### config.mk
export PLATFORM = ihp-sg13g2
export DESIGN_NAME = muldiv_unit_flat
export DESIGN_NICKNAME = d
export VERILOG_FILES = /design/src/rtl/muldiv_unit_if.sv /design/src/rtl/muldiv_unit.sv /design/src/flat_wrapper.sv
export SDC_FILE = /design/constraint.sdc
export NUM_CORES = 1
export LEC_CHECK = 0
export ABC_AREA = 1
export CAP_MARGIN = 20
export CORE_MARGIN = 24
export CORE_UTILIZATION = 51
export CTS_CLUSTER_SIZE = 8
export DETAILED_ROUTE_END_ITERATION = 10
export DONT_BUFFER_PORTS = 1
export MAX_ROUTING_LAYER = Metal4
export PLACE_DENSITY = 0.73
export RECOVER_POWER = 25
export SLEW_MARGIN = 0
export SYNTH_ARGS = -nofsm -noshare
export SYNTH_HDL_FRONTEND = slang
export SYNTH_SLANG_ARGS = --single-unit
### constraint.sdc
create_clock -name clk -period 3.5 [get_ports clk]
set_input_delay 0.525 -clock clk [delete_from_list [all_inputs] [get_ports clk]]
set_output_delay 0.525 -clock clk [all_outputs]
set_load 0.05 [all_outputs]
### src/rtl/muldiv_unit_if.sv
// rtl/muldiv_unit_if.sv - request/response bundle between issue logic and the RV32M multiply/divide unit
//
// Signals:
//   start_pi     request strobe, sampled by the unit only while it is idle
//   funct3_pi    RV32M operation select
//   operand1_pi  rs1 value
//   operand2_pi  rs2 value
//   destReg_pi   rd index of the request
//   busy_po      unit is working on an accepted request
//   done_po      one-cycle completion pulse
//   result_po    completed result, held until the next completion
//   destReg_po   rd of the completed request
//   we_po        register file write enable
//
// Modports:
//   master  issue side (drives the request, observes the response)
//   slave   the multiply/divide unit

interface muldiv_unit_if;
    logic        start_pi;
    logic [2:0]  funct3_pi;
    logic [31:0] operand1_pi;
    logic [31:0] operand2_pi;
    logic [4:0]  destReg_pi;
    logic        busy_po;
    logic        done_po;
    logic [31:0] result_po;
    logic [4:0]  destReg_po;
    logic        we_po;

    modport master (
        output start_pi, funct3_pi, operand1_pi, operand2_pi, destReg_pi,
        input  busy_po, done_po, result_po, destReg_po, we_po
    );

    modport slave (
        input  start_pi, funct3_pi, operand1_pi, operand2_pi, destReg_pi,
        output busy_po, done_po, result_po, destReg_po, we_po
    );
endinterface

### src/rtl/muldiv_unit.sv
// rtl/muldiv_unit.sv - iterative RV32M multiply/divide unit, one radix-2 step per cycle
//
// Ports:
//   clk    system clock, rising edge
//   reset  asynchronous, active-low reset
//   bus    muldiv_unit_if.slave request/response bundle
//
// Build option:
//   SWITCHMCU_DIV_EN  defined   -> all eight funct3 ops (MUL/MULH/MULHSU/MULHU/DIV/DIVU/REM/REMU)
//                     undefined -> divider datapath omitted; divide ops complete with the same
//                                  timing, result 0 and no register write
//
// Timing: request accepted at edge N, 32 iterations on edges N+1..N+32, DONE for one cycle
// after edge N+32, idle again after edge N+33.

module muldiv_unit (
    input  logic          clk,
    input  logic          reset,
    muldiv_unit_if.slave  bus
);

    typedef enum logic [1:0] {
        IDLE = 2'd0,
        RUN  = 2'd1,
        DONE = 2'd2
    } state_t;

    state_t      state_q;
    state_t      state_d;

    logic [4:0]  cnt_q;
    logic [2:0]  f3_q;
    logic        neg_q;       // final result must be negated
    logic [31:0] mag_q;       // multiplicand (multiply) or divisor (divide) magnitude
    logic [63:0] work_q;      // multiply: {partial product, multiplier}; divide: {remainder, quotient}
    logic [4:0]  rd_lat_q;    // rd of the request in flight
    logic [31:0] result_q;
    logic [4:0]  rd_q;

    // Accept-time operand conditioning
    logic        op1_signed;
    logic        op2_signed;
    logic        a_neg;
    logic        b_neg;
    logic [31:0] a_mag;
    logic [31:0] b_mag;
    logic        neg_init;

    // Iteration datapath
    logic [32:0] add_sum;
    logic [63:0] mul_step;
    logic [63:0] work_d;
    logic [63:0] mul_full;
    logic [31:0] mul_res;
    logic [31:0] final_res;

`ifdef SWITCHMCU_DIV_EN
    logic [32:0] shifted;
    logic        ge;
    logic [63:0] div_step;
    logic [31:0] div_val;
    logic [31:0] div_res;
`endif

    always_comb begin
        op1_signed = 1'b0;
        op2_signed = 1'b0;
        case (bus.funct3_pi)
            3'b000, 3'b001, 3'b100, 3'b110: begin
                op1_signed = 1'b1;
                op2_signed = 1'b1;
            end
            3'b010:  op1_signed = 1'b1;
            default: ;
        endcase

        a_neg = op1_signed & bus.operand1_pi[31];
        b_neg = op2_signed & bus.operand2_pi[31];
        a_mag = a_neg ? (32'd0 - bus.operand1_pi) : bus.operand1_pi;
        b_mag = b_neg ? (32'd0 - bus.operand2_pi) : bus.operand2_pi;

        // Remainder follows the dividend; a zero divisor keeps the all-ones quotient unsigned.
        if (!bus.funct3_pi[2])
            neg_init = a_neg ^ b_neg;
        else if (bus.funct3_pi[1])
            neg_init = a_neg;
        else
            neg_init = (a_neg ^ b_neg) & (|bus.operand2_pi);
    end

    always_comb begin
        // Shift-add: conditionally add multiplicand to the high half, then shift the
        // 65-bit {carry, high, low} right by one; the multiplier drains out of the low half.
        add_sum  = {1'b0, work_q[63:32]} + (work_q[0] ? {1'b0, mag_q} : 33'd0);
        mul_step = {add_sum, work_q[31:1]};

`ifdef SWITCHMCU_DIV_EN
        // Restoring divide: bring the next dividend bit into the remainder and subtract
        // when it fits. A zero divisor always "fits", giving all-ones quotient and
        // remainder equal to the dividend without special handling.
        shifted  = {work_q[63:32], work_q[31]};
        ge       = (shifted >= {1'b0, mag_q});
        div_step = ge ? {shifted[31:0] - mag_q, work_q[30:0], 1'b1}
                      : {shifted[31:0],         work_q[30:0], 1'b0};
        work_d   = f3_q[2] ? div_step : mul_step;
`else
        work_d   = mul_step;
`endif

        mul_full = neg_q ? (64'd0 - work_d) : work_d;
        mul_res  = (f3_q[1:0] == 2'b00) ? mul_full[31:0] : mul_full[63:32];

`ifdef SWITCHMCU_DIV_EN
        div_val   = f3_q[1] ? work_d[63:32] : work_d[31:0];
        div_res   = neg_q ? (32'd0 - div_val) : div_val;
        final_res = f3_q[2] ? div_res : mul_res;
`else
        final_res = f3_q[2] ? 32'd0 : mul_res;
`endif
    end

    always_ff @(posedge clk or negedge reset) begin
        if (!reset)
            state_q <= IDLE;
        else
            state_q <= state_d;
    end

    always_comb begin
        state_d = state_q;
        case (state_q)
            IDLE:    if (bus.start_pi) state_d = RUN;
            RUN:     if (cnt_q == 5'd0) state_d = DONE;
            DONE:    state_d = IDLE;
            default: state_d = IDLE;
        endcase
    end

    always_ff @(posedge clk or negedge reset) begin
        if (!reset) begin
            cnt_q    <= 5'd0;
            f3_q     <= 3'd0;
            neg_q    <= 1'b0;
            mag_q    <= 32'd0;
            work_q   <= 64'd0;
            rd_lat_q <= 5'd0;
            result_q <= 32'd0;
            rd_q     <= 5'd0;
        end else begin
            case (state_q)
                IDLE: begin
                    if (bus.start_pi) begin
                        f3_q     <= bus.funct3_pi;
                        neg_q    <= neg_init;
                        rd_lat_q <= bus.destReg_pi;
                        cnt_q    <= 5'd31;
                        if (bus.funct3_pi[2]) begin
                            work_q <= {32'd0, a_mag};
                            mag_q  <= b_mag;
                        end else begin
                            work_q <= {32'd0, b_mag};
                            mag_q  <= a_mag;
                        end
                    end
                end
                RUN: begin
                    work_q <= work_d;
                    if (cnt_q == 5'd0) begin
                        result_q <= final_res;
                        rd_q     <= rd_lat_q;
                    end else begin
                        cnt_q <= cnt_q - 5'd1;
                    end
                end
                default: ;
            endcase
        end
    end

    assign bus.busy_po    = (state_q != IDLE);
    assign bus.done_po    = (state_q == DONE);
    assign bus.result_po  = result_q;
    assign bus.destReg_po = rd_q;
`ifdef SWITCHMCU_DIV_EN
    assign bus.we_po      = bus.done_po & (|rd_q);
`else
    assign bus.we_po      = bus.done_po & (|rd_q) & ~f3_q[2];
`endif

endmodule
### src/flat_wrapper.sv
// flat-port wrapper written by rule: the top's interface ports become plain ports
module muldiv_unit_flat 
  (clk, reset, bus_start_pi, bus_funct3_pi, bus_operand1_pi, bus_operand2_pi, bus_destReg_pi, bus_busy_po, bus_done_po, bus_result_po, bus_destReg_po, bus_we_po);
  muldiv_unit_if bus_i ();
  input  logic clk;
  input  logic reset;
  input wire logic [$bits(bus_i.start_pi)-1:0] bus_start_pi;
  input wire logic [$bits(bus_i.funct3_pi)-1:0] bus_funct3_pi;
  input wire logic [$bits(bus_i.operand1_pi)-1:0] bus_operand1_pi;
  input wire logic [$bits(bus_i.operand2_pi)-1:0] bus_operand2_pi;
  input wire logic [$bits(bus_i.destReg_pi)-1:0] bus_destReg_pi;
  output wire logic [$bits(bus_i.busy_po)-1:0] bus_busy_po;
  output wire logic [$bits(bus_i.done_po)-1:0] bus_done_po;
  output wire logic [$bits(bus_i.result_po)-1:0] bus_result_po;
  output wire logic [$bits(bus_i.destReg_po)-1:0] bus_destReg_po;
  output wire logic [$bits(bus_i.we_po)-1:0] bus_we_po;
  assign bus_i.start_pi = bus_start_pi;
  assign bus_i.funct3_pi = bus_funct3_pi;
  assign bus_i.operand1_pi = bus_operand1_pi;
  assign bus_i.operand2_pi = bus_operand2_pi;
  assign bus_i.destReg_pi = bus_destReg_pi;
  assign bus_busy_po = bus_i.busy_po;
  assign bus_done_po = bus_i.done_po;
  assign bus_result_po = bus_i.result_po;
  assign bus_destReg_po = bus_i.destReg_po;
  assign bus_we_po = bus_i.we_po;
  muldiv_unit u_core (.clk(clk), .reset(reset), .bus(bus_i));
endmodule
==> impl_metrics.yaml <==
layout:
  fin_util_pct: 59.9
  antenna_cells: 0
  fillers: 1942
  drive_above_1_share_pct: 6.01
  fin_cells: 1713
  nets: 1779
  postLayoutCellArea_um2: 21800
  syn2layout_area_growth_pct: 15.2
die:
  taps: 0
  dieArea_um2: 57800
  die_h_um: 241
  io_pins: 115
  core_area_um2: 36400
  rows: 50
  initial_core_util_pct: 52.0
  dieWidth_um: 241
detailed_routing:
  wl_mm: 44.2
  drc_errors: 0
  postRouteAntennaNets: 0
  vias_per_cell: 6.20
  drtIter0Drc: 605
  vias: 10600
  wl_per_cell_um: 25.8
  first_pass_iters: 5
clock_network:
  cts_tree: "built"
  clk_path_buf_depth: 3
  cts_max_level: 5
  clock_tree.root_cell: "buf_8"
  clk_pin_slew_ps: 30
  cts_buffers: 49
  clk_latency_ps: 380
  clkSinkCount: 149
timing:
  finalCritPeriodShare_pct: 100
  report.final.slew_viol_count: 0
  fmax_mhz: 285
  tightest_slew_ps: 498
  finalWorstSetupSlack_ps: -3.80
  grt_setup_unrepaired: "yes"
  drv_fanout: 1
  fin_setup_tns_ps: -3.80
  setup_viol: 1
  maxSlewHeadroom_pct: 80.1
  fin_worst_skew_ps: 9.24
  finalHoldViolCount: 0
  period_minus_slack_ps: 3500
place:
  pre_cts_ws_ps: -105
  portBuffers: 0
  placedCellCount: 1543
  place_area_um2: 19300
  gp_congestion: 0.669
  dp_hpwl_mm: 32.6
logic_synthesis:
  synth_area_um2: 18900
  yosysMostFrequentCell: "nand2_1"
  syn_inst: 1490
  ys.flop_type: "dfrbpq_1"
  synthesis.nets: 1565
  yosysTopAreaCellShare_pct: 38.6
  synth_common_cells: "274 x nand2_1, 186 x inv_1, 171 x o21ai_1"
  synth_top_area_cell: "dfrbpq_1"
  synth_seq_area_share_pct: 38.6
  ys_seq_elements: 149
  postSynthAreaPerCell_um2: 12.7
  synth_area_leaders: "dfrbpq_1 39%, nand2_1 11%, o21ai_1 8.2%, xnor2_1 5.4%, inv_1 5.4%"
  synth.distinct_cells: 29
  ys_warn_count: 1
run_status:
  violations: "fanout limit, setup timing"
  status: "finished with violations"
min_path:
  hold_depth: 2
  hp-class: "in -> reg"
  hp-start: "bus_operand2_pi[0]"
global_route:
  grtUsageTotal_pct: 12.9
  grt_pass1_vias: 10000
  overflow: 0
  antenna_found_initial: 0
  grt_max_degree: 150
  grt_pass1_wl_mm: 63.9
critical_path:
  crit_start: "u_core.work_q[1]$_DFFE_PN0P_"
  crit_top_cell: "buf_1"
  crit_path_end_kind: "flop"
  max_stage_delay_ps: 210
  r2r_start: "u_core.work_q[1]$_DFFE_PN0P_"
  worstSetupPathType: "reg -> reg"
  reg2reg_depth: 45
  worstPathMaxFanout: 4
  worstPathArrival_ps: 3750
  worstSetupStartpointType: "flop"
  crit_slowest_cell: "dfrbpq_2"
  cp.required_ps: 3740
power_and_ir_drop:
  leakagePower_nw: 1040
  power_density_nw_per_um2: 425
  vdd_ir_drop_max_mv: 9.78
flow_run:
  drv_cap: 0
[worst max-delay path, delay by kind of cell (launching register included)]
| kind | cells | cell delay [ps] |
|---|---|---|
| buf+inv | 41 | 2900 |
| simple gates | 3 | 230 |
| flops | 1 | 210 |
| compound gates | 1 | 50 |
[power by group]
group          internal (mW)  switching (mW)
clock network           1.36           0.629
registers               3.36           0.608
logic                   1.25            2.04
[area by class of cell]
class / count / area [um2] / share of cell area, %
Clock buffer: 49 / 1500 / 6.91
Clock inverter: 11 / 59.9 / 0.275
Inverter: 187 / 1020 / 4.70
Multi-Input combinational cell: 1089 / 10200 / 46.9
Sequential cell: 149 / 7300 / 33.5
Timing Repair Buffer: 228 / 1680 / 7.72
[flip-flops by register name (all words and copies together), names as in the netlist]
name / cells
u_core.rd_lat_q: 5
u_core.state_q: 2
u_core.bus.result_po: 32
u_core.f3_q: 3
u_core.bus.destReg_po: 5
u_core.cnt_q: 5
u_core.neg_q: 1
u_core.mag_q: 32
u_core.work_q: 64
[path summary, 6_finish.rpt]
| kind | end | slack [ps] |
|---|---|---|
| min in group asynchronous | u_core.bus.destReg_po[2]$_DFFE_PN0P_ | 290 |
| max in group asynchronous | u_core.work_q[45]$_DFFE_PN0P_ | 3090 |
| worst min register to register | u_core.work_q[48]$_DFFE_PN0P_ | 290 |
| worst max-delay path | u_core.bus.result_po[1]$_DFFE_PN0P_ | -4 |
| worst min-delay path | u_core.mag_q[0]$_DFFE_PN0P_ | 270 |
| worst max register to register | u_core.bus.result_po[1]$_DFFE_PN0P_ | -4 |
[cell usage in the layout, fill, tap and decap left out, types with 11 or more instances in the layout]
| master | synthesis | final |
|---|---|---|
| nand2_1 | 274 | 269 |
| buf_1 | 63 | 221 |
| inv_1 | 186 | 195 |
| o21ai_1 | 171 | 171 |
| dfrbpq_1 | 149 | 147 |
| nor2_1 | 128 | 119 |
| a21oi_1 | 111 | 107 |
| nand3_1 | 100 | 100 |
| xnor2_1 | 70 | 70 |
| a22oi_1 | 48 | 48 |
| xor2_1 | 37 | 37 |
| nand2b_1 | 35 | 35 |
| buf_8 | 0 | 34 |
| nor3_1 | 30 | 25 |
| buf_16 | 0 | 16 |
| nor2_2 | 5 | 14 |
| nand2_2 | 8 | 13 |
| nor2b_1 | 12 | 12 |
| nor3_2 | 6 | 11 |
| a21o_1 | 11 | 11 |
| mux2_1 | 11 | 11 |
[stage by stage]
step                power [mW]  hold slack [ps]
CTS                       8.90              255
global route              9.77              243
detailed placement        6.91              285
finish                    9.25              274
global placement          6.81              281
floorplan                 6.11              268
[per-layer routing]
layer | vias up | routed length [um] | global-route usage, %
Metal1 | 5420 | - | -
Metal4 | 0 | 2200 | 0.0600
Metal2 | 4790 | 20500 | 20.4
Metal3 | 405 | 21500 | 17.2
Metal5 | - | 0 | -
[logic make-up after synthesis]
group	Yosys count	synth area share, %
AOI/OAI and AO/OA	343	17.2
xor gates and xnor gates	107	8.22
buffers and inverters	252	7.97
DFF	149	38.6
muxes	11	1.06
and+or+nand+nor	628	27.0
[what timing repair did]
item,CTS,global route
resized for setup,0,32
setup buffers,0,110
hold buffers,0,0
setup endpoints to repair,0,26
Note: power is estimated with default switching activity, not from simulation.
